<file path="config.mk">
export PLATFORM = ihp-sg13g2
export DESIGN_NAME = rd53_reset_sequencer
export DESIGN_NICKNAME = d
export VERILOG_FILES = /design/src/rtl/rd53_reset_sequencer.sv
export SDC_FILE = /design/constraint.sdc
export NUM_CORES = 1
export LEC_CHECK = 0
export BUFFER_PORTS_ARGS = -buffer_cell sg13g2_buf_2
export CAP_MARGIN = 0
export CORE_AREA = 22 22 85 88
export CTS_BUF_LIST = sg13g2_buf_4
export CTS_CLUSTER_DIAMETER = 120
export DETAILED_ROUTE_END_ITERATION = 16
export DIE_AREA = 0 0 107 110
export HOLD_SLACK_MARGIN = 0.1
export MAX_ROUTING_LAYER = Metal4
export SLEW_MARGIN = 20
export SYNTH_ARGS = -nofsm -noshare
export SYNTH_HDL_FRONTEND = slang
export SYNTH_SLANG_ARGS = --single-unit
</file>
<file path="constraint.sdc">
create_clock -name CLK -period 1.3 [get_ports CLK]
set_clock_uncertainty 0.05 [all_clocks]
set_input_delay 0.195 -clock CLK [delete_from_list [all_inputs] [get_ports CLK]]
set_output_delay 0.195 -clock CLK [all_outputs]
set_load 0.005 [all_outputs]
</file>
<file path="src/rtl/rd53_reset_sequencer.sv">
// rtl/rd53_reset_sequencer.sv - staged POR release sequencer for analog, core and command reset domains
// Optional feature macro: RD53_RESET_SEQ_STATUS_EN (POR_SEEN / POR_COUNT / STATUS_CLR status block)
module rd53_reset_sequencer #(
    parameter int SYNC_STAGES   = 2,
    parameter int FILTER_CYCLES = 16,
    parameter int STAGE_GAP     = 8
) (
    input  logic       CLK,
    input  logic       RST,
    input  logic       POR_OUT_B,
    input  logic       STATUS_CLR,
    output logic       RST_ANALOG_B,
    output logic       RST_CORE_B,
    output logic       RST_CMD_B,
    output logic       READY,
    output logic       POR_SEEN,
    output logic [3:0] POR_COUNT
);

    typedef enum logic [2:0] {
        HOLD       = 3'd0,
        FILTER     = 3'd1,
        REL_ANALOG = 3'd2,
        REL_CORE   = 3'd3,
        RUN        = 3'd4
    } state_t;

    // Either a block reset or a live POR pulls every domain back into reset at once.
    logic por_clr;
    assign por_clr = RST | ~POR_OUT_B;

    logic [SYNC_STAGES-1:0] sync_q;
    logic                   por_s;
    state_t                 state, state_nxt;
    logic [7:0]             cnt, cnt_nxt;

    // POR synchronizer: asynchronous clear, synchronous release.
    always_ff @(posedge CLK or posedge por_clr) begin
        if (por_clr) begin
            sync_q <= '0;
        end else begin
            sync_q <= {sync_q[SYNC_STAGES-2:0], POR_OUT_B};
        end
    end

    assign por_s = sync_q[SYNC_STAGES-1];

    // FSM state and counter; only RST clears them so a POR is seen as a transition.
    always_ff @(posedge CLK or posedge RST) begin
        if (RST) begin
            state <= HOLD;
            cnt   <= 8'd0;
        end else begin
            state <= state_nxt;
            cnt   <= cnt_nxt;
        end
    end

    // Next-state and counter logic for filter and staged release.
    always_comb begin
        state_nxt = state;
        cnt_nxt   = cnt;
        case (state)
            HOLD: begin
                if (por_s) begin
                    state_nxt = FILTER;
                    cnt_nxt   = 8'd1;
                end else begin
                    cnt_nxt   = 8'd0;
                end
            end
            FILTER: begin
                if (!por_s) begin
                    state_nxt = HOLD;
                    cnt_nxt   = 8'd0;
                end else if (cnt == 8'(FILTER_CYCLES)) begin
                    state_nxt = REL_ANALOG;
                    cnt_nxt   = 8'd0;
                end else begin
                    cnt_nxt   = cnt + 8'd1;
                end
            end
            REL_ANALOG: begin
                if (!por_s) begin
                    state_nxt = HOLD;
                    cnt_nxt   = 8'd0;
                end else if (cnt == 8'(STAGE_GAP - 1)) begin
                    state_nxt = REL_CORE;
                    cnt_nxt   = 8'd0;
                end else begin
                    cnt_nxt   = cnt + 8'd1;
                end
            end
            REL_CORE: begin
                if (!por_s) begin
                    state_nxt = HOLD;
                    cnt_nxt   = 8'd0;
                end else if (cnt == 8'(STAGE_GAP - 1)) begin
                    state_nxt = RUN;
                    cnt_nxt   = 8'd0;
                end else begin
                    cnt_nxt   = cnt + 8'd1;
                end
            end
            RUN: begin
                if (!por_s) begin
                    state_nxt = HOLD;
                    cnt_nxt   = 8'd0;
                end
            end
            default: begin
                state_nxt = HOLD;
                cnt_nxt   = 8'd0;
            end
        endcase
    end

    // Domain resets decode the next state, so each rises on the edge its stage is entered;
    // the nested decode keeps analog -> core -> cmd ordering by construction.
    always_ff @(posedge CLK or posedge por_clr) begin
        if (por_clr) begin
            RST_ANALOG_B <= 1'b0;
            RST_CORE_B   <= 1'b0;
            RST_CMD_B    <= 1'b0;
            READY        <= 1'b0;
        end else begin
            RST_ANALOG_B <= (state_nxt == REL_ANALOG) || (state_nxt == REL_CORE) || (state_nxt == RUN);
            RST_CORE_B   <= (state_nxt == REL_CORE) || (state_nxt == RUN);
            RST_CMD_B    <= (state_nxt == RUN);
            READY        <= (state_nxt == RUN);
        end
    end

`ifdef RD53_RESET_SEQ_STATUS_EN
    // A POR event is a drop back to HOLD after the filter passed; filter glitches do not count.
    logic por_event;
    assign por_event = ((state == REL_ANALOG) || (state == REL_CORE) || (state == RUN))
                       && (state_nxt == HOLD);

    // Sticky status survives POR; an event coincident with a clear wins and counts as one.
    always_ff @(posedge CLK or posedge RST) begin
        if (RST) begin
            POR_SEEN  <= 1'b0;
            POR_COUNT <= 4'd0;
        end else if (por_event) begin
            POR_SEEN  <= 1'b1;
            if (STATUS_CLR) begin
                POR_COUNT <= 4'd1;
            end else if (POR_COUNT != 4'd15) begin
                POR_COUNT <= POR_COUNT + 4'd1;
            end
        end else if (STATUS_CLR) begin
            POR_SEEN  <= 1'b0;
            POR_COUNT <= 4'd0;
        end
    end
`else
    logic unused_status_clr;
    assign unused_status_clr = STATUS_CLR;
    assign POR_SEEN          = 1'b0;
    assign POR_COUNT         = 4'd0;
`endif

endmodule
</file>
<file path="ihp-sg13g2_excerpts/config.mk">
# From ihp-sg13g2/config.mk (excerpt)
# A value set with ?= is a default, which the design's own settings replace.
export DONT_USE_CELLS += \
sg13g2_lgcp_1 \
sg13g2_sighold \
sg13g2_slgcp_1 \
sg13g2_dfrbp_2
export IO_PLACER_V ?= Metal2
export IO_PLACER_H ?= Metal3
export MIN_ROUTING_LAYER    ?= Metal2
export MAX_ROUTING_LAYER    ?= Metal5
</file>
<file path="ihp-sg13g2_excerpts/tech.lef">
# From ihp-sg13g2/lef/sg13g2_tech.lef (excerpt)
LAYER Metal1
  TYPE ROUTING ;
  DIRECTION HORIZONTAL ;
  PITCH 0.42 ;
  WIDTH 0.16 ;
END Metal1
LAYER Metal2
  TYPE ROUTING ;
  DIRECTION VERTICAL ;
  PITCH 0.48 ;
  WIDTH 0.20 ;
END Metal2
LAYER Metal3
  TYPE ROUTING ;
  DIRECTION HORIZONTAL ;
  PITCH 0.42 ;
  WIDTH 0.20 ;
END Metal3
LAYER Metal4
  TYPE ROUTING ;
  DIRECTION VERTICAL ;
  PITCH 0.48 ;
  WIDTH 0.20 ;
END Metal4
LAYER Metal5
  TYPE ROUTING ;
  DIRECTION HORIZONTAL ;
  PITCH 0.42 ;
  WIDTH 0.20 ;
END Metal5
# From ihp-sg13g2/lef/sg13g2_stdcell.lef (excerpt)
SITE CoreSite
  CLASS CORE ;
  SIZE 0.48 BY 3.78 ;
END CoreSite
</file>
<file path="ihp-sg13g2_excerpts/setRC.tcl">
# From ihp-sg13g2/setRC.tcl (excerpt)
# kohm/um and pF/um, for estimates until the routed wires are extracted.
set_layer_rc -layer Metal2 -resistance 2.53519E-03 -capacitance 1.69121E-04
set_layer_rc -layer Metal3 -resistance 1.54329E-03 -capacitance 1.82832E-04
set_layer_rc -layer Metal4 -resistance 6.31424E-04 -capacitance 1.66454E-04
set_layer_rc -layer Metal5 -resistance 6.84051E-04 -capacitance 8.57431E-05
set_wire_rc -signal -resistance 2.07259E-03 -capacitance 1.73072E-04
set_wire_rc -clock -resistance 2.48603E-03 -capacitance 1.44812E-04
</file>
<file path="ihp-sg13g2_excerpts/cells.lib">
/* Parts of the Liberty data used for synthesis and timing (excerpt, values as in the source).
   Cells: for some kinds of gate, the type with the most instances after synthesis (run 1). It also
   covers part of the worst setup path after synthesis (run 1). Delay tables are given for some arcs
   of that path, cut to the rows and columns near its slews and loads. Everything else is left out.
   */
/* ihp-sg13g2/lib/sg13g2_stdcell_typ_1p20V_25C.lib */
library (sg13g2_stdcell_typ_1p20V_25C) {
  delay_model : table_lookup;
  capacitive_load_unit (1,pf);
  leakage_power_unit : "1pW";
  time_unit : "1ns";
  voltage_unit : "1V";
  nom_temperature : 25;
  nom_voltage : 1.2;
  operating_conditions (sg13g2_stdcell_typ_1p20V_25C) {
    process : 1;
    temperature : 25;
    voltage : 1.2;
  }
  lu_table_template (TIMING_DELAY_7x7ds1) {
    variable_1 : input_net_transition;
    variable_2 : total_output_net_capacitance;
  }
  cell (sg13g2_a21oi_1) {
    area : 9.072;
    pin (Y) {
      direction : "output";
      function : "!((A1*A2)+B1)";
      max_capacitance : 0.3;
      timing () {
        related_pin : "A2";
        timing_sense : negative_unate;
        timing_type : combinational;
        cell_rise (TIMING_DELAY_7x7ds1) {
          index_1 ("0.0186, 0.0966, 0.174");
          index_2 ("0.001, 0.0234");
          values ( \
            "0.0549455, 0.186451", \
            "0.0831245, 0.219637", \
            "0.100136, 0.247476" \
          );
        }
      }
    }
    pin (A1) {
      direction : "input";
      capacitance : 0.00301392;
      rise_capacitance : 0.00298592;
      fall_capacitance : 0.00304192;
    }
    pin (A2) {
      direction : "input";
      capacitance : 0.00304949;
      rise_capacitance : 0.00309582;
      fall_capacitance : 0.00300316;
    }
    pin (B1) {
      direction : "input";
      capacitance : 0.00287829;
      rise_capacitance : 0.0029488;
      fall_capacitance : 0.00280779;
    }
  }
  cell (sg13g2_and4_2) {
    area : 16.3296;
    pin (X) {
      direction : "output";
      function : "(A*B*C*D)";
      max_capacitance : 0.6;
      timing () {
        related_pin : "D";
        timing_sense : positive_unate;
        timing_type : combinational;
        cell_rise (TIMING_DELAY_7x7ds1) {
          index_1 ("0.0966, 0.174");
          index_2 ("0.001, 0.0468");
          values ( \
            "0.1966, 0.295924", \
            "0.218312, 0.318436" \
          );
        }
      }
    }
    pin (A) {
      direction : "input";
      capacitance : 0.00237367;
      rise_capacitance : 0.00236495;
      fall_capacitance : 0.0023824;
    }
    pin (B) {
      direction : "input";
      capacitance : 0.00249258;
      rise_capacitance : 0.00253172;
      fall_capacitance : 0.00245345;
    }
    pin (C) {
      direction : "input";
      capacitance : 0.00249039;
      rise_capacitance : 0.00253879;
      fall_capacitance : 0.00244199;
    }
    pin (D) {
      direction : "input";
      capacitance : 0.0024971;
      rise_capacitance : 0.00255491;
      fall_capacitance : 0.00243929;
    }
  }
  cell (sg13g2_buf_1) {
    area : 7.2576;
    cell_leakage_power : 110.317;
    pin (X) {
      direction : "output";
      function : "A";
      max_capacitance : 0.3;
    }
    pin (A) {
      direction : "input";
      capacitance : 0.00226339;
      rise_capacitance : 0.00229273;
      fall_capacitance : 0.00223405;
    }
  }
  cell (sg13g2_buf_2) {
    area : 9.072;
    pin (X) {
      direction : "output";
      function : "A";
      max_capacitance : 0.6;
      timing () {
        related_pin : "A";
        timing_sense : positive_unate;
        timing_type : combinational;
        cell_rise (TIMING_DELAY_7x7ds1) {
          index_1 ("0.0186, 0.0966");
          index_2 ("0.001, 0.0468, 0.078");
          values ( \
            "0.0560683, 0.126202, 0.169967", \
            "0.0935084, 0.164723, 0.20844" \
          );
        }
      }
    }
    pin (A) {
      direction : "input";
      capacitance : 0.00261926;
      rise_capacitance : 0.002663;
      fall_capacitance : 0.00257552;
    }
  }
  cell (sg13g2_dfrbpq_1) {
    area : 48.9888;
    cell_leakage_power : 510.516;
    pin (Q) {
      direction : "output";
      function : "IQ";
      max_capacitance : 0.3;
      timing () {
        related_pin : "CLK";
        timing_sense : non_unate;
        timing_type : rising_edge;
        cell_rise (TIMING_DELAY_7x7ds1) {
          index_1 ("0.0186, 0.0966, 0.174");
          index_2 ("0.0234, 0.039, 0.0648");
          values ( \
            "0.221556, 0.264872, 0.336742", \
            "0.259702, 0.303134, 0.374646", \
            "0.28525, 0.328671, 0.400172" \
          );
        }
      }
    }
    pin (CLK) {
      direction : "input";
      capacitance : 0.00276968;
      rise_capacitance : 0.00296935;
      fall_capacitance : 0.00253673;
    }
    pin (D) {
      direction : "input";
      capacitance : 0.00141962;
      rise_capacitance : 0.00140953;
      fall_capacitance : 0.00142972;
    }
    pin (RESET_B) {
      direction : "input";
      capacitance : 0.00508666;
      rise_capacitance : 0.00509659;
      fall_capacitance : 0.00507838;
    }
    ff (IQ,IQN) {
      clear : "RESET_B'";
      clocked_on : "CLK";
      next_state : "D";
    }
  }
  cell (sg13g2_nand3_1) {
    area : 9.072;
    cell_leakage_power : 87.1848;
    pin (Y) {
      direction : "output";
      function : "!(A*B*C)";
      max_capacitance : 0.3;
    }
    pin (A) {
      direction : "input";
      capacitance : 0.00287977;
      rise_capacitance : 0.00291574;
      fall_capacitance : 0.0028438;
    }
    pin (B) {
      direction : "input";
      capacitance : 0.00300949;
      rise_capacitance : 0.00311491;
      fall_capacitance : 0.00290407;
    }
    pin (C) {
      direction : "input";
      capacitance : 0.00297917;
      rise_capacitance : 0.00310025;
      fall_capacitance : 0.00285809;
    }
  }
  cell (sg13g2_nand3b_1) {
    area : 12.7008;
    pin (Y) {
      direction : "output";
      function : "!(!A_N*B*C)";
      max_capacitance : 0.3;
      timing () {
        related_pin : "A_N";
        timing_sense : positive_unate;
        timing_type : combinational;
        cell_fall (TIMING_DELAY_7x7ds1) {
          index_1 ("0.0186, 0.0966, 0.174");
          index_2 ("0.001, 0.0234, 0.039");
          values ( \
            "0.0761481, 0.214057, 0.307378", \
            "0.107709, 0.245637, 0.339225", \
            "0.127132, 0.265134, 0.35891" \
          );
        }
      }
    }
    pin (A_N) {
      direction : "input";
      capacitance : 0.00222256;
      rise_capacitance : 0.00225252;
      fall_capacitance : 0.00219259;
    }
    pin (B) {
      direction : "input";
      capacitance : 0.00297309;
      rise_capacitance : 0.00307879;
      fall_capacitance : 0.00286738;
    }
    pin (C) {
      direction : "input";
      capacitance : 0.00298984;
      rise_capacitance : 0.00311115;
      fall_capacitance : 0.00286853;
    }
  }
  cell (sg13g2_nand4_1) {
    area : 10.8864;
    pin (Y) {
      direction : "output";
      function : "!(A*B*C*D)";
      max_capacitance : 0.3;
      timing () {
        related_pin : "D";
        timing_sense : negative_unate;
        timing_type : combinational;
        cell_fall (TIMING_DELAY_7x7ds1) {
          index_1 ("0.0186, 0.0966");
          index_2 ("0.001, 0.0234, 0.039");
          values ( \
            "0.0829563, 0.26089, 0.383439", \
            "0.108794, 0.289985, 0.412895" \
          );
        }
      }
    }
    pin (A) {
      direction : "input";
      capacitance : 0.00287103;
      rise_capacitance : 0.00290247;
      fall_capacitance : 0.00283958;
    }
    pin (B) {
      direction : "input";
      capacitance : 0.00301034;
      rise_capacitance : 0.00310698;
      fall_capacitance : 0.00291369;
    }
    pin (C) {
      direction : "input";
      capacitance : 0.00302907;
      rise_capacitance : 0.00313842;
      fall_capacitance : 0.00291972;
    }
    pin (D) {
      direction : "input";
      capacitance : 0.00299934;
      rise_capacitance : 0.00312127;
      fall_capacitance : 0.00287742;
    }
  }
}
</file>
Use of the excerpt's cells after synthesis (run 1)
Cells by type: dfrbpq_1 (number 16, area of all instances 783.8 um^2); nand3_1 (number 8, area of all instances 72.6 um^2); buf_1 (number 8, area of all instances 58.1 um^2); a21oi_1 (number 7, area of all instances 63.5 um^2); nand4_1 (number 6, area of all instances 65.3 um^2); nand3b_1 (number 4, area of all instances 50.8 um^2); buf_2 (number 4, area of all instances 36.3 um^2); and4_2 (number 1, area of all instances 16.3 um^2); types not in the excerpt (18) (number 52, area of all instances 486.1 um^2); total (number 106, area of all instances 1632.8 um^2).

Worst setup path after synthesis (run 1), arc by arc
No wires, ideal clock.

Kind: register -> register. Clock arrival at the launching flip-flop: 0.0000 ns.

Arcs: dfrbpq_1 (timing arc CLK -> Q, edges rise -> rise, slew at the input 0.0000 ns, load capacitance 0.0236 pF, arc delay 0.2130 ns); and4_2 (timing arc D -> X, edges rise -> rise, slew at the input 0.1039 ns, load capacitance 0.0027 pF, arc delay 0.2022 ns); buf_2 (timing arc A -> X, edges rise -> rise, slew at the input 0.0415 ns, load capacitance 0.0184 pF, arc delay 0.0939 ns); nand4_1 (timing arc D -> Y, edges rise -> fall, slew at the input 0.0496 ns, load capacitance 0.0051 pF, arc delay 0.1260 ns); nand3b_1 (timing arc A_N -> Y, edges fall -> fall, slew at the input 0.1040 ns, load capacitance 0.0030 pF, arc delay 0.1219 ns); a21oi_1 (timing arc A2 -> Y, edges fall -> rise, slew at the input 0.0640 ns, load capacitance 0.0014 pF, arc delay 0.0738 ns).

Data arrival time: 0.8307 ns. Data required time: 1.1238 ns. Setup slack: 0.2930 ns.

==> results.rst, run 1 <==
.. list-table::
   :header-rows: 1

   * - Metric
     - Value
   * - Via count of the first global-routing pass
     - 756
   * - Setup violations, final
     - 0
   * - Number of nets in the layout
     - 121
   * - Final Hold Vio Count
     - 0
   * - Type of the worst setup path
     - reg -> reg
   * - Maxcap violations
     - 0
   * - Critical path startpoint category
     - flop
   * - Total wirelength of the detailed-routed design
     - 2.67 mm
   * - Synthesis-to-layout area growth
     - 7.00%
   * - Classification of the worst-slack hold path
     - reg -> reg
   * - Max Fanout on Critical Path
     - 6
   * - Instance area after placement
     - 1660 um^2
   * - CTS max path bufs
     - 2
   * - Slew @ Worst Pin
     - 263 ps
   * - Antenna violations before repair
     - 0
   * - Result of the run
     - completed
   * - Most common cell after layout, fill and taps aside
     - sg13g2_dfrbpq_1
   * - All-Layer GR Usage
     - 4.94%
   * - Time the worst path needs with I/O delays and setup
     - 1150 ps
   * - TritonCTS Sinks
     - 16
   * - CTS H-Tree Depth
     - 2
   * - Proportion of power drawn by the clock network
     - 26.8%
   * - Power Dens Cells
     - 555 nW/um^2
   * - Worst hold start
     - sync_q[0]
   * - Count of input and output buffers
     - 6
   * - Beginning of the critical path
     - cnt[5]
   * - Peak supply drop
     - 1.72 mV
   * - Internal power consumption
     - 819 uW
   * - Global-route wire length before repair
     - 4.35 mm
   * - Worst reg-to-reg setup slack
     - 150 ps
   * - Beginning of the worst register-to-register path
     - cnt[5]
   * - Vias/cell
     - 6.46
   * - Via count
     - 743
   * - Worst slew margin relative to its limit
     - 89.5%
   * - Max Clock Freq
     - 0.870 GHz
   * - Synth unique cells
     - 26
   * - Initial Util
     - 40.4%
   * - Post-route cell area
     - 1750 um^2
   * - Setup_tns
     - 0 ps
   * - Post-Synthesis Mean Instance Area
     - 15.4 um^2
   * - Core Box Area
     - 4040 um^2
   * - Sort of element at the end of the critical path
     - flop
   * - Endpoint arrival time on the critical path
     - 1170 ps
   * - Skew-Pair Late Insertion Delay
     - 190 ps
   * - Setup repair after global routing missed its margin
     - no
   * - Num CTS Buffers
     - 5
   * - Part of the total power dissipated in combinational logic
     - 3.7%
   * - Required time reported for the critical path endpoint
     - 1320 ps
   * - Post-Synthesis Cell Area
     - 1630 um^2
   * - Diodes inserted
     - 0
   * - Root buffer selected by CTS
     - sg13g2_buf_4
   * - Cell row count
     - 17
   * - 1st-pass router iterations
     - 4
   * - Tapcell Cnt
     - 0
   * - Maximum number of pins on one net before global-route repair
     - 9
   * - Worst Reg-to-Reg Cells
     - 4
   * - Total count of max-transition violations in the final report
     - 0
   * - Hold EP
     - sync_q[1]
   * - Average routed wire per standard cell
     - 23.3 um
   * - Syn. warnings
     - 1
   * - Ys flop type
     - sg13g2_dfrbpq_1
   * - Clock tree from TritonCTS
     - built
   * - Register area share after synthesis
     - 48.0%
   * - PostCTS Resize Cnt
     - 0
   * - Register clock-pin slew on the reported worst setup and hold paths
     - 40 ps
   * - Boundary pin count
     - 13
   * - Pins over their fanout limit
     - 0
   * - Vertical die dimension
     - 110 um
   * - Antenna violation net count after detailed routing
     - 0
   * - Net Switching
     - 150 uW
   * - Capturing point of the worst reg2reg path
     - cnt[0]
   * - Post-synthesis register bit count
     - 16
   * - Die span in x
     - 107 um
   * - Detailed router's first-iteration violation count
     - 29
   * - Leading cell types in the layout, fill and taps excluded
     - sg13g2_dfrbpq_1 (16), sg13g2_nand3_1 (8), sg13g2_a21oi_1 (7)
   * - Cell depth of the worst min-delay path
     - 0
   * - Gp weighted congestion
     - 0.596
   * - Post-DP HPWL
     - 1.97 mm
   * - Period Utilization, post-route
     - 88.4%
   * - Total die area
     - 11800 um^2
   * - Fraction of layout cells with a size suffix above 1
     - 13.0%
   * - Final routed DRC violation total
     - 0
   * - Net Sw Frac
     - 15.5%
   * - Power share of the sequential group
     - 69.5%
   * - Overflow left after global routing
     - 0
   * - Standby leakage power
     - 0.148 uW
   * - Post-synthesis cell count
     - 106
## power groups by stage
stage | registers [uW] | logic [uW] | clock network [uW]
3_3_place_gp | 681 | 32.4 | 0
2_1_floorplan | 676 | 29.5 | 0
6_report | 674 | 35.7 | 260
4_1_cts | 674 | 34.8 | 263
5_1_grt | 674 | 40.5 | 291
3_5_place_dp | 680 | 33.1 | 0
## timing repair
item                                    CTS  global route
endpoints found under the setup margin    0             0
hold buffers                              1             0
endpoints found under the hold margin     1             0
setup buffers                             0             0
## critical path, cell delays in order (launching register included)
cell,delay [ps]
sg13g2_dfrbpq_1,230
sg13g2_nor4_2,230
sg13g2_and4_1,270
sg13g2_nand3b_1,130
sg13g2_and3_1,110
## through the flow
step                      total power [uW]  hold WS [ps]  setup slack (ps)  cells  util (%)
after floorplan                        706           134               293    110         -
after global placement                 713           139               206    109      41.0
after detailed placement               713           140               171    109      41.0
after CTS                              972           148               158    115      43.2
after global routing                  1010           148              88.3    115      43.2
final                                  970           146               151    115      43.2
## cell type report
type	count	area [um^2]
Fill cell	257	2290
Timing Repair Buffer	12	107
Multi-Input combinational cell	71	715
Tie cell	5	36.3
Sequential cell	16	784
Inverter	6	32.7
Clock buffer	5	72.6
## how the worst max path moves through the flow
stage	slack, ps	end	depth (start not counted)
after floorplan	290	cnt[7]	5
after global placement	210	cnt[0]	4
after detailed placement	170	cnt[0]	4
after CTS	160	cnt[0]	4
after global routing	90	cnt[0]	4
final	150	cnt[0]	4
## Yosys cell counts, types with 5 or more instances
library cell     instances  area share, %
sg13g2_dfrbpq_1         16             48
sg13g2_nor2b_1           5            2.8
sg13g2_nor3_1            6            3.3
sg13g2_nand3_1           8            4.4
sg13g2_nand2_1           6            2.7
sg13g2_inv_1             6            2.0
sg13g2_buf_1             8            3.6
sg13g2_nand4_1           6            4.0
sg13g2_a21oi_1           7            3.9
## registers in the layout (all words and copies together), names as in the netlist
register and count:
sync_q 2, cnt 8, RST_ANALOG_B 1, state 3, READY 1, RST_CORE_B 1
## cells by family after synthesis
logic type             count (synthesis)  share of synthesized area (%)
muxes                                  1                           1.22
and+or+nand+nor                       54                           32.8
buffers and inverters                 18                           7.78
AOI/OAI and AO/OA                     16                           9.77
other                                  1                          0.444
DFF                                   16                           48.0
## metal layers
metal | wire length [um] | global-route usage (%) | part of all wire [%] | vias up
Metal3 | 1280 | 5.89 | 48 | 9
Metal5 | 0 | - | 0 | -
Metal1 | - | - | - | 397
Metal2 | 1370 | 8.66 | 51 | 337
Metal4 | 20 | 0 | 0.75 | 0
No activity file was read; power rests on OpenSTA's default activity.
==> run 2, diff against run 1 <==
CORE_AREA = not set   (was 22 22 85 88)
CORE_MARGIN = 22   (was not set)
CORE_UTILIZATION = 40   (was not set)
DIE_AREA = not set   (was 0 0 107 110)
clock period = 1.45 ns   (was 1.3 ns; I/O delays follow)
==> run 2 against run 1 <==
- via count grew 1.3%
- register-to-register slack gained 140 ps
- worst setup slack gained 140 ps
- design area is the same
- global-route usage grew 0.39 points
- combinational power shrank 11%
- total power shrank 11%
- critical endpoint unchanged
==> results.rst, run 2 (synthesized netlist as in run 1, its figures left out) <==
.. list-table::
   :header-rows: 1

   * - Metric
     - Value
   * - Tapcell Cnt
     - 0 (unchanged)
   * - Power Dens Cells
     - 494 nW/um^2 (-11%)
   * - Classification of the worst-slack hold path
     - reg -> reg
   * - Beginning of the worst register-to-register path
     - cnt[5]
   * - Via count
     - 753 (+1.3%)
   * - Result of the run
     - completed
   * - Most common cell after layout, fill and taps aside
     - sg13g2_dfrbpq_1
   * - Time the worst path needs with I/O delays and setup
     - 1160 ps (+13.0 ps)
   * - Max Clock Freq
     - 0.861 GHz (-1.1%)
   * - Synthesis-to-layout area growth
     - 7.00% (unchanged)
   * - Register clock-pin slew on the reported worst setup and hold paths
     - 40 ps (about the same)
   * - Core Box Area
     - 3830 um^2 (-5.2%)
   * - Metal4 wire length
     - 68 um (+240%)
   * - Setup repair after global routing missed its margin
     - no
   * - Biggest registers after layout
     - cnt (8), state (3), sync_q (2)
   * - Critical path startpoint category
     - flop
   * - Total wirelength of the detailed-routed design
     - 2.79 mm (+4.3%)
   * - Worst slew margin relative to its limit
     - 89.0% (-0.54 points)
   * - Worst hold start
     - sync_q[0]
   * - Sort of element at the end of the critical path
     - flop
   * - Worst Reg-to-Reg Cells
     - 4 (unchanged)
   * - Boundary pin count
     - 13 (unchanged)
   * - Capturing point of the worst reg2reg path
     - cnt[0]
   * - Initial Util
     - 42.6% (+2.2 points)
   * - Post-CTS Hold Fix Bufs
     - 1 (unchanged)
   * - Vertical die dimension
     - 108 um (-1.9%)
   * - Maxcap violations
     - 0 (unchanged)
   * - Final Hold Vio Count
     - 0 (unchanged)
   * - Endpoint arrival time on the critical path
     - 1190 ps (+20 ps)
   * - Vias/cell
     - 6.55 (+1.3%)
   * - Post-DP HPWL
     - 2.05 mm (+4.2%)
   * - Overflow left after global routing
     - 0 (unchanged)
   * - Period Utilization, post-route
     - 80.1% (-8.2 points)
   * - All-Layer GR Usage
     - 5.33% (+0.39 points)
   * - Overall power
     - 864 uW (-11%)
   * - CTS max path bufs
     - 2 (unchanged)
   * - Cell depth of the worst min-delay path
     - 0 (unchanged)
   * - Worst reg-to-reg setup slack
     - 290 ps (+140 ps)
   * - Global-route wire length before repair
     - 4.56 mm (+5.0%)
   * - TritonCTS Sinks
     - 16 (unchanged)
   * - Total length of routed Metal3 wires
     - 1.17 mm (-8.4%)
   * - Fraction of layout cells with a size suffix above 1
     - 13.0% (unchanged)
   * - Die span in x
     - 108 um (+0.84%)
   * - Flip-flop count of the largest register, all copies and words added
     - 8 (unchanged)
   * - Diodes inserted
     - 0 (unchanged)
   * - Pins over their fanout limit
     - 0 (unchanged)
   * - Gp weighted congestion
     - 0.573 (-3.8%)
   * - Type of the worst setup path
     - reg -> reg
   * - End-of-flow core utilization
     - 45.6% (+2.4 points)
   * - Total die area
     - 11600 um^2 (-1.1%)
   * - Register containing the most flip-flops in the final layout
     - cnt
   * - Clock tree from TritonCTS
     - built
   * - Setup_tns
     - 0 ps (unchanged)
   * - Hold EP
     - sync_q[1]
   * - Maximum number of pins on one net before global-route repair
     - 9 (unchanged)
   * - Detailed router's first-iteration violation count
     - 56 (+93%)
   * - Leading cell types in the layout, fill and taps excluded
     - sg13g2_dfrbpq_1 (16), sg13g2_nand3_1 (8), sg13g2_a21oi_1 (7)
   * - Total count of max-transition violations in the final report
     - 0 (unchanged)
   * - CTS H-Tree Depth
     - 2 (unchanged)
   * - Root buffer selected by CTS
     - sg13g2_buf_4
   * - Num CTS Buffers
     - 5 (unchanged)
   * - Antenna violations before repair
     - 0 (unchanged)
   * - Average routed wire per standard cell
     - 24.3 um (+4.3%)
   * - Post-CTS Setup Inserts
     - 0 (unchanged)
   * - 1st-pass router iterations
     - 4 (unchanged)
   * - Number of nets in the layout
     - 121 (unchanged)
   * - Final routed DRC violation total
     - 0 (unchanged)
   * - Antenna violation net count after detailed routing
     - 0 (unchanged)
   * - Standby leakage power
     - 0.135 uW (-8.8%)
   * - Length of routed wiring on Metal2
     - 1.55 mm (+13%)
   * - Slew @ Worst Pin
     - 276 ps (+13.6 ps)
   * - Via count of the first global-routing pass
     - 754 (-0.26%)
   * - Count of input and output buffers
     - 6 (unchanged)
   * - Required time reported for the critical path endpoint
     - 1470 ps (+150 ps)
   * - Max Fanout on Critical Path
     - 6 (unchanged)
   * - Skew-Pair Late Insertion Delay
     - 190 ps (about the same)
   * - PostCTS Resize Cnt
     - 0 (unchanged)
   * - Setup violations, final
     - 0 (unchanged)
   * - Cell row count
     - 16 (-1)
   * - Peak supply drop
     - 2.71 mV (+58%)
## run 2: cell counts in the layout (fill, tap and decap cells not counted)
No cell type changed its count.
## run 2: final cells by class
| cell class | instances | area [um^2] |
|---|---|---|
| multi-input cells | 71 | 715 |
| repair buffers | 12 | 107 |
| fillers | 239 | 2080 |
| inverters | 6 | 32.7 |
| tie cells | 5 | 36.3 |
| clock buffers | 5 | 72.6 |
| flip-flops and latches | 16 | 784 |
## run 2: metrics by stage
| step | hold slack [ps] | setup slack [ps] | std cells | instance area, um^2 |
|---|---|---|---|---|
| after global placement | 135 | 334 | 109 | 1660 |
| final | 146 | 288 | 115 | 1750 |
| after CTS | 147 | 298 | 115 | 1750 |
| after floorplan | 134 | 443 | 110 | 1660 |
| after detailed placement | 134 | 318 | 109 | 1660 |
| after global routing | 150 | 187 | 115 | 1750 |
## run 2: power by group
group,internal [uW],switching (uW)
logic,11.2,20.7
clock network,126,101
registers,597,7.55
total,734,129
## run 2: worst max-delay path, stage by stage, from the launching register on
cell	delay, ps
sg13g2_dfrbpq_1	230
sg13g2_nor4_2	250
sg13g2_and4_1	280
sg13g2_nand3b_1	130
sg13g2_and3_1	110
## run 2: worst max-delay path by stage
stage | startpoint | endpoint | depth (start not counted) | slack, ps
global route | cnt[5] | cnt[0] | 4 | 190
floorplan | cnt[0] | cnt[7] | 5 | 440
CTS | cnt[3] | cnt[0] | 4 | 300
global placement | cnt[3] | cnt[0] | 4 | 330
detailed placement | cnt[5] | cnt[0] | 4 | 320
finish | cnt[5] | cnt[0] | 4 | 290
## run 2: layer usage
layer,GRT usage [%],share of wire (%),up-vias
Metal1,-,-,395
Metal2,10.9,55,342
Metal3,5.08,42,16
Metal4,0.0870,2.4,0
Metal5,-,0,-
==> run 3, diff against run 2 <==
clock period = 1.18 ns   (was 1.45 ns; I/O delays follow)
==> run 3 against run 2 <==
- cell count rose by 3.5%
- largest cell class unchanged
- die area unchanged
- design area increased by 1.8%
- highest routed layer unchanged
- via count rose by 6.1%
==> results.rst, run 3 (synthesized netlist as in run 1, its figures left out) <==
.. list-table::
   :header-rows: 1

   * - Metric
     - Value
   * - Overflow left after global routing
     - 0 (unchanged)
   * - Post-layout worst setup margin
     - 85.6 ps (-203 ps)
   * - Sort of element at the end of the critical path
     - flop
   * - Time the worst path needs with I/O delays and setup
     - 1090 ps (-67.4 ps)
   * - Peak supply drop
     - 1.54 mV (-43%)
   * - Max Fanout on Critical Path
     - 5 (-1)
   * - Diodes inserted
     - 0 (unchanged)
   * - Max Clock Freq
     - 0.914 GHz (+6.2%)
   * - Gp weighted congestion
     - 0.573 (unchanged)
   * - Period Utilization, post-route
     - 92.7% (+13 points)
   * - Capturing point of the worst reg2reg path
     - cnt[0]
   * - Maxcap violations
     - 0 (unchanged)
   * - Post-DP HPWL
     - 2.12 mm (+3.1%)
   * - 1st-pass router iterations
     - 4 (unchanged)
   * - Standby leakage power
     - 0.130 uW (-4.0%)
   * - Num CTS Buffers
     - 5 (unchanged)
   * - Skew-Pair Late Insertion Delay
     - 180 ps (about the same)
   * - Synthesis-to-layout area growth
     - 8.89%
   * - Via count
     - 799 (+6.1%)
   * - Detailed router's first-iteration violation count
     - 95 (+70%)
   * - Beginning of the worst register-to-register path
     - cnt[7]
   * - Vertical die dimension
     - 108 um (unchanged)
   * - Boundary pin count
     - 13 (unchanged)
   * - Post-CTS Hold Fix Bufs
     - 1 (unchanged)
   * - Average routed wire per standard cell
     - 23.6 um (-2.6%)
   * - Tapcell Cnt
     - 0 (unchanged)
   * - Slowest-stage cell, CP
     - sg13g2_and4_1
   * - Part of the total power dissipated in combinational logic
     - 3.9% (+0.2 points)
   * - Fraction of layout cells with a size suffix above 1
     - 13.4% (+0.40 points)
   * - Count of input and output buffers
     - 6 (unchanged)
   * - Overall power
     - 1060 uW (+22%)
   * - Net Switching
     - 154 uW (+19%)
   * - CTS max path bufs
     - 2 (unchanged)
   * - Core Box Area
     - 3830 um^2 (unchanged)
   * - Maximum number of pins on one net before global-route repair
     - 9 (unchanged)
   * - Die span in x
     - 108 um (unchanged)
   * - Via count of the first global-routing pass
     - 779 (+3.3%)
   * - Leading cell types in the layout, fill and taps excluded
     - sg13g2_dfrbpq_1 (16), sg13g2_nand3_1 (8), sg13g2_buf_1 (8)
   * - Global-route wire length before repair
     - 4.60 mm (+0.79%)
   * - Net Sw Frac
     - 14.5% (-0.45 points)
   * - Register clock-pin slew on the reported worst setup and hold paths
     - 40 ps (about the same)
   * - Vias/cell
     - 6.71 (+2.5%)
   * - Final routed DRC violation total
     - 0 (unchanged)
   * - Crit path cell chain
     - nor4_2 > and4_1 > nand3b_1 > and3_1
   * - Worst reg-to-reg setup slack
     - 90 ps (-200 ps)
   * - Worst slew margin relative to its limit
     - 89.0% (about the same)
   * - Final Hold Vio Count
     - 0 (unchanged)
   * - Root buffer selected by CTS
     - sg13g2_buf_4
   * - Setup violations, final
     - 0 (unchanged)
   * - Worst hold slack after final layout
     - 145 ps (-0.542 ps)
   * - Instance area after placement
     - 1690 um^2 (+1.9%)
   * - Pins over their fanout limit
     - 0 (unchanged)
   * - Post-CTS Setup Inserts
     - 0 (unchanged)
   * - Antenna violations before repair
     - 0 (unchanged)
   * - Total wirelength of the detailed-routed design
     - 2.81 mm (+0.82%)
   * - Setup_tns
     - 0 ps (unchanged)
   * - Biggest registers after layout
     - cnt (8), state (3), sync_q (2)
   * - All-Layer GR Usage
     - 5.35% (+0.013 points)
   * - Maximum single-stage delay on the critical path
     - 260 ps (-20 ps)
   * - Worst setup slack before clock tree synthesis
     - 107 ps (-211 ps)
   * - Worst Reg-to-Reg Cells
     - 4 (unchanged)
   * - Flip-flop count of the largest register, all copies and words added
     - 8 (unchanged)
   * - Metal3 Resource Use GR
     - 5.40% (+0.32 points)
   * - Initial Util
     - 42.6% (unchanged)
   * - Slew @ Worst Pin
     - 275 ps (-0.855 ps)
   * - Endpoint arrival time on the critical path
     - 1120 ps (-70 ps)
   * - Crit path capture
     - cnt[0]
   * - Number of nets in the layout
     - 125 (+3.3%)
   * - Register containing the most flip-flops in the final layout
     - cnt
   * - Result of the run
     - completed
   * - Clock tree from TritonCTS
     - built
   * - TritonCTS Sinks
     - 16 (unchanged)
   * - Antenna violation net count after detailed routing
     - 0 (unchanged)
   * - Post-route cell area
     - 1780 um^2 (+1.8%)
   * - Required time reported for the critical path endpoint
     - 1200 ps (-270 ps)
   * - Global routing usage on Metal4
     - 0% (-0.087 points)
   * - Most common cell after layout, fill and taps aside
     - sg13g2_dfrbpq_1
   * - Busiest layer in global routing
     - Metal2
   * - Beginning of the critical path
     - cnt[7]
   * - Setup repair after global routing missed its margin
     - no
   * - Global-route track usage on Metal2
     - 10.6% (-0.30 points)
   * - Cell row count
     - 16 (unchanged)
   * - Critical path startpoint category
     - flop
   * - Power Dens Cells
     - 595 nW/um^2 (+20%)
   * - Total die area
     - 11600 um^2 (unchanged)
   * - Type of the worst setup path
     - reg -> reg
   * - Power share of the sequential group
     - 70.2% (+0.2 points)
   * - Internal power consumption
     - 904 uW (+23%)
   * - Total count of max-transition violations in the final report
     - 0 (unchanged)
   * - CTS H-Tree Depth
     - 2 (unchanged)
   * - Classification of the worst-slack hold path
     - reg -> reg
   * - Proportion of power drawn by the clock network
     - 25.9% (-0.4 points)
   * - PostCTS Resize Cnt
     - 0 (unchanged)
[run 3: cell types whose count changed in the layout (fill, tap and decap cells not counted)]
cell          before  now
sg13g2_buf_1       5    8
sg13g2_buf_2       6    7
[run 3: power groups by stage]
stage | Clock (uW) | Sequential (uW) | Combinational, uW
after floorplan | 0 | 745 | 32.5
after global placement | 0 | 749 | 38.2
after detailed placement | 0 | 749 | 39.0
after CTS | 284 | 742 | 41.1
after global routing | 313 | 742 | 46.9
final | 274 | 742 | 41.2
[run 3: worst min-delay path by stage]
stage          slack [ps]         to  depth (start not counted)  startpoint
2_1_floorplan         130  sync_q[1]                          0   sync_q[0]
3_3_place_gp          130  sync_q[1]                          0   sync_q[0]
3_5_place_dp          140  sync_q[1]                          0   sync_q[0]
4_1_cts               150  sync_q[1]                          0   sync_q[0]
5_1_grt               150  sync_q[1]                          0   sync_q[0]
6_report              150  sync_q[1]                          0   sync_q[0]
[run 3: stage by stage]
stage               util (%)  std cells
CTS                     46.4        119
global placement        44.1        113
finish                  46.4        119
floorplan                  -        110
detailed placement      44.1        113
global route            46.4        119
[run 3: critical path: cells and delay by family (launching register included)]
kind / cells / cell delay [ps]
flops: 1 / 200
simple gates: 4 / 740
[run 3: layout make-up]
type / instances / area [um^2]
tie: 5 / 36.3
multi-input combinational: 71 / 715
clock buffer: 5 / 72.6
timing repair buffer: 16 / 138
fill: 250 / 2050
inverter: 6 / 32.7
sequential: 16 / 784
[run 3: layer usage]
layer	wire length (um)	part of all wire (%)
Metal3	1190	42
Metal5	0	0
Metal2	1500	53
Metal4	127	4.5
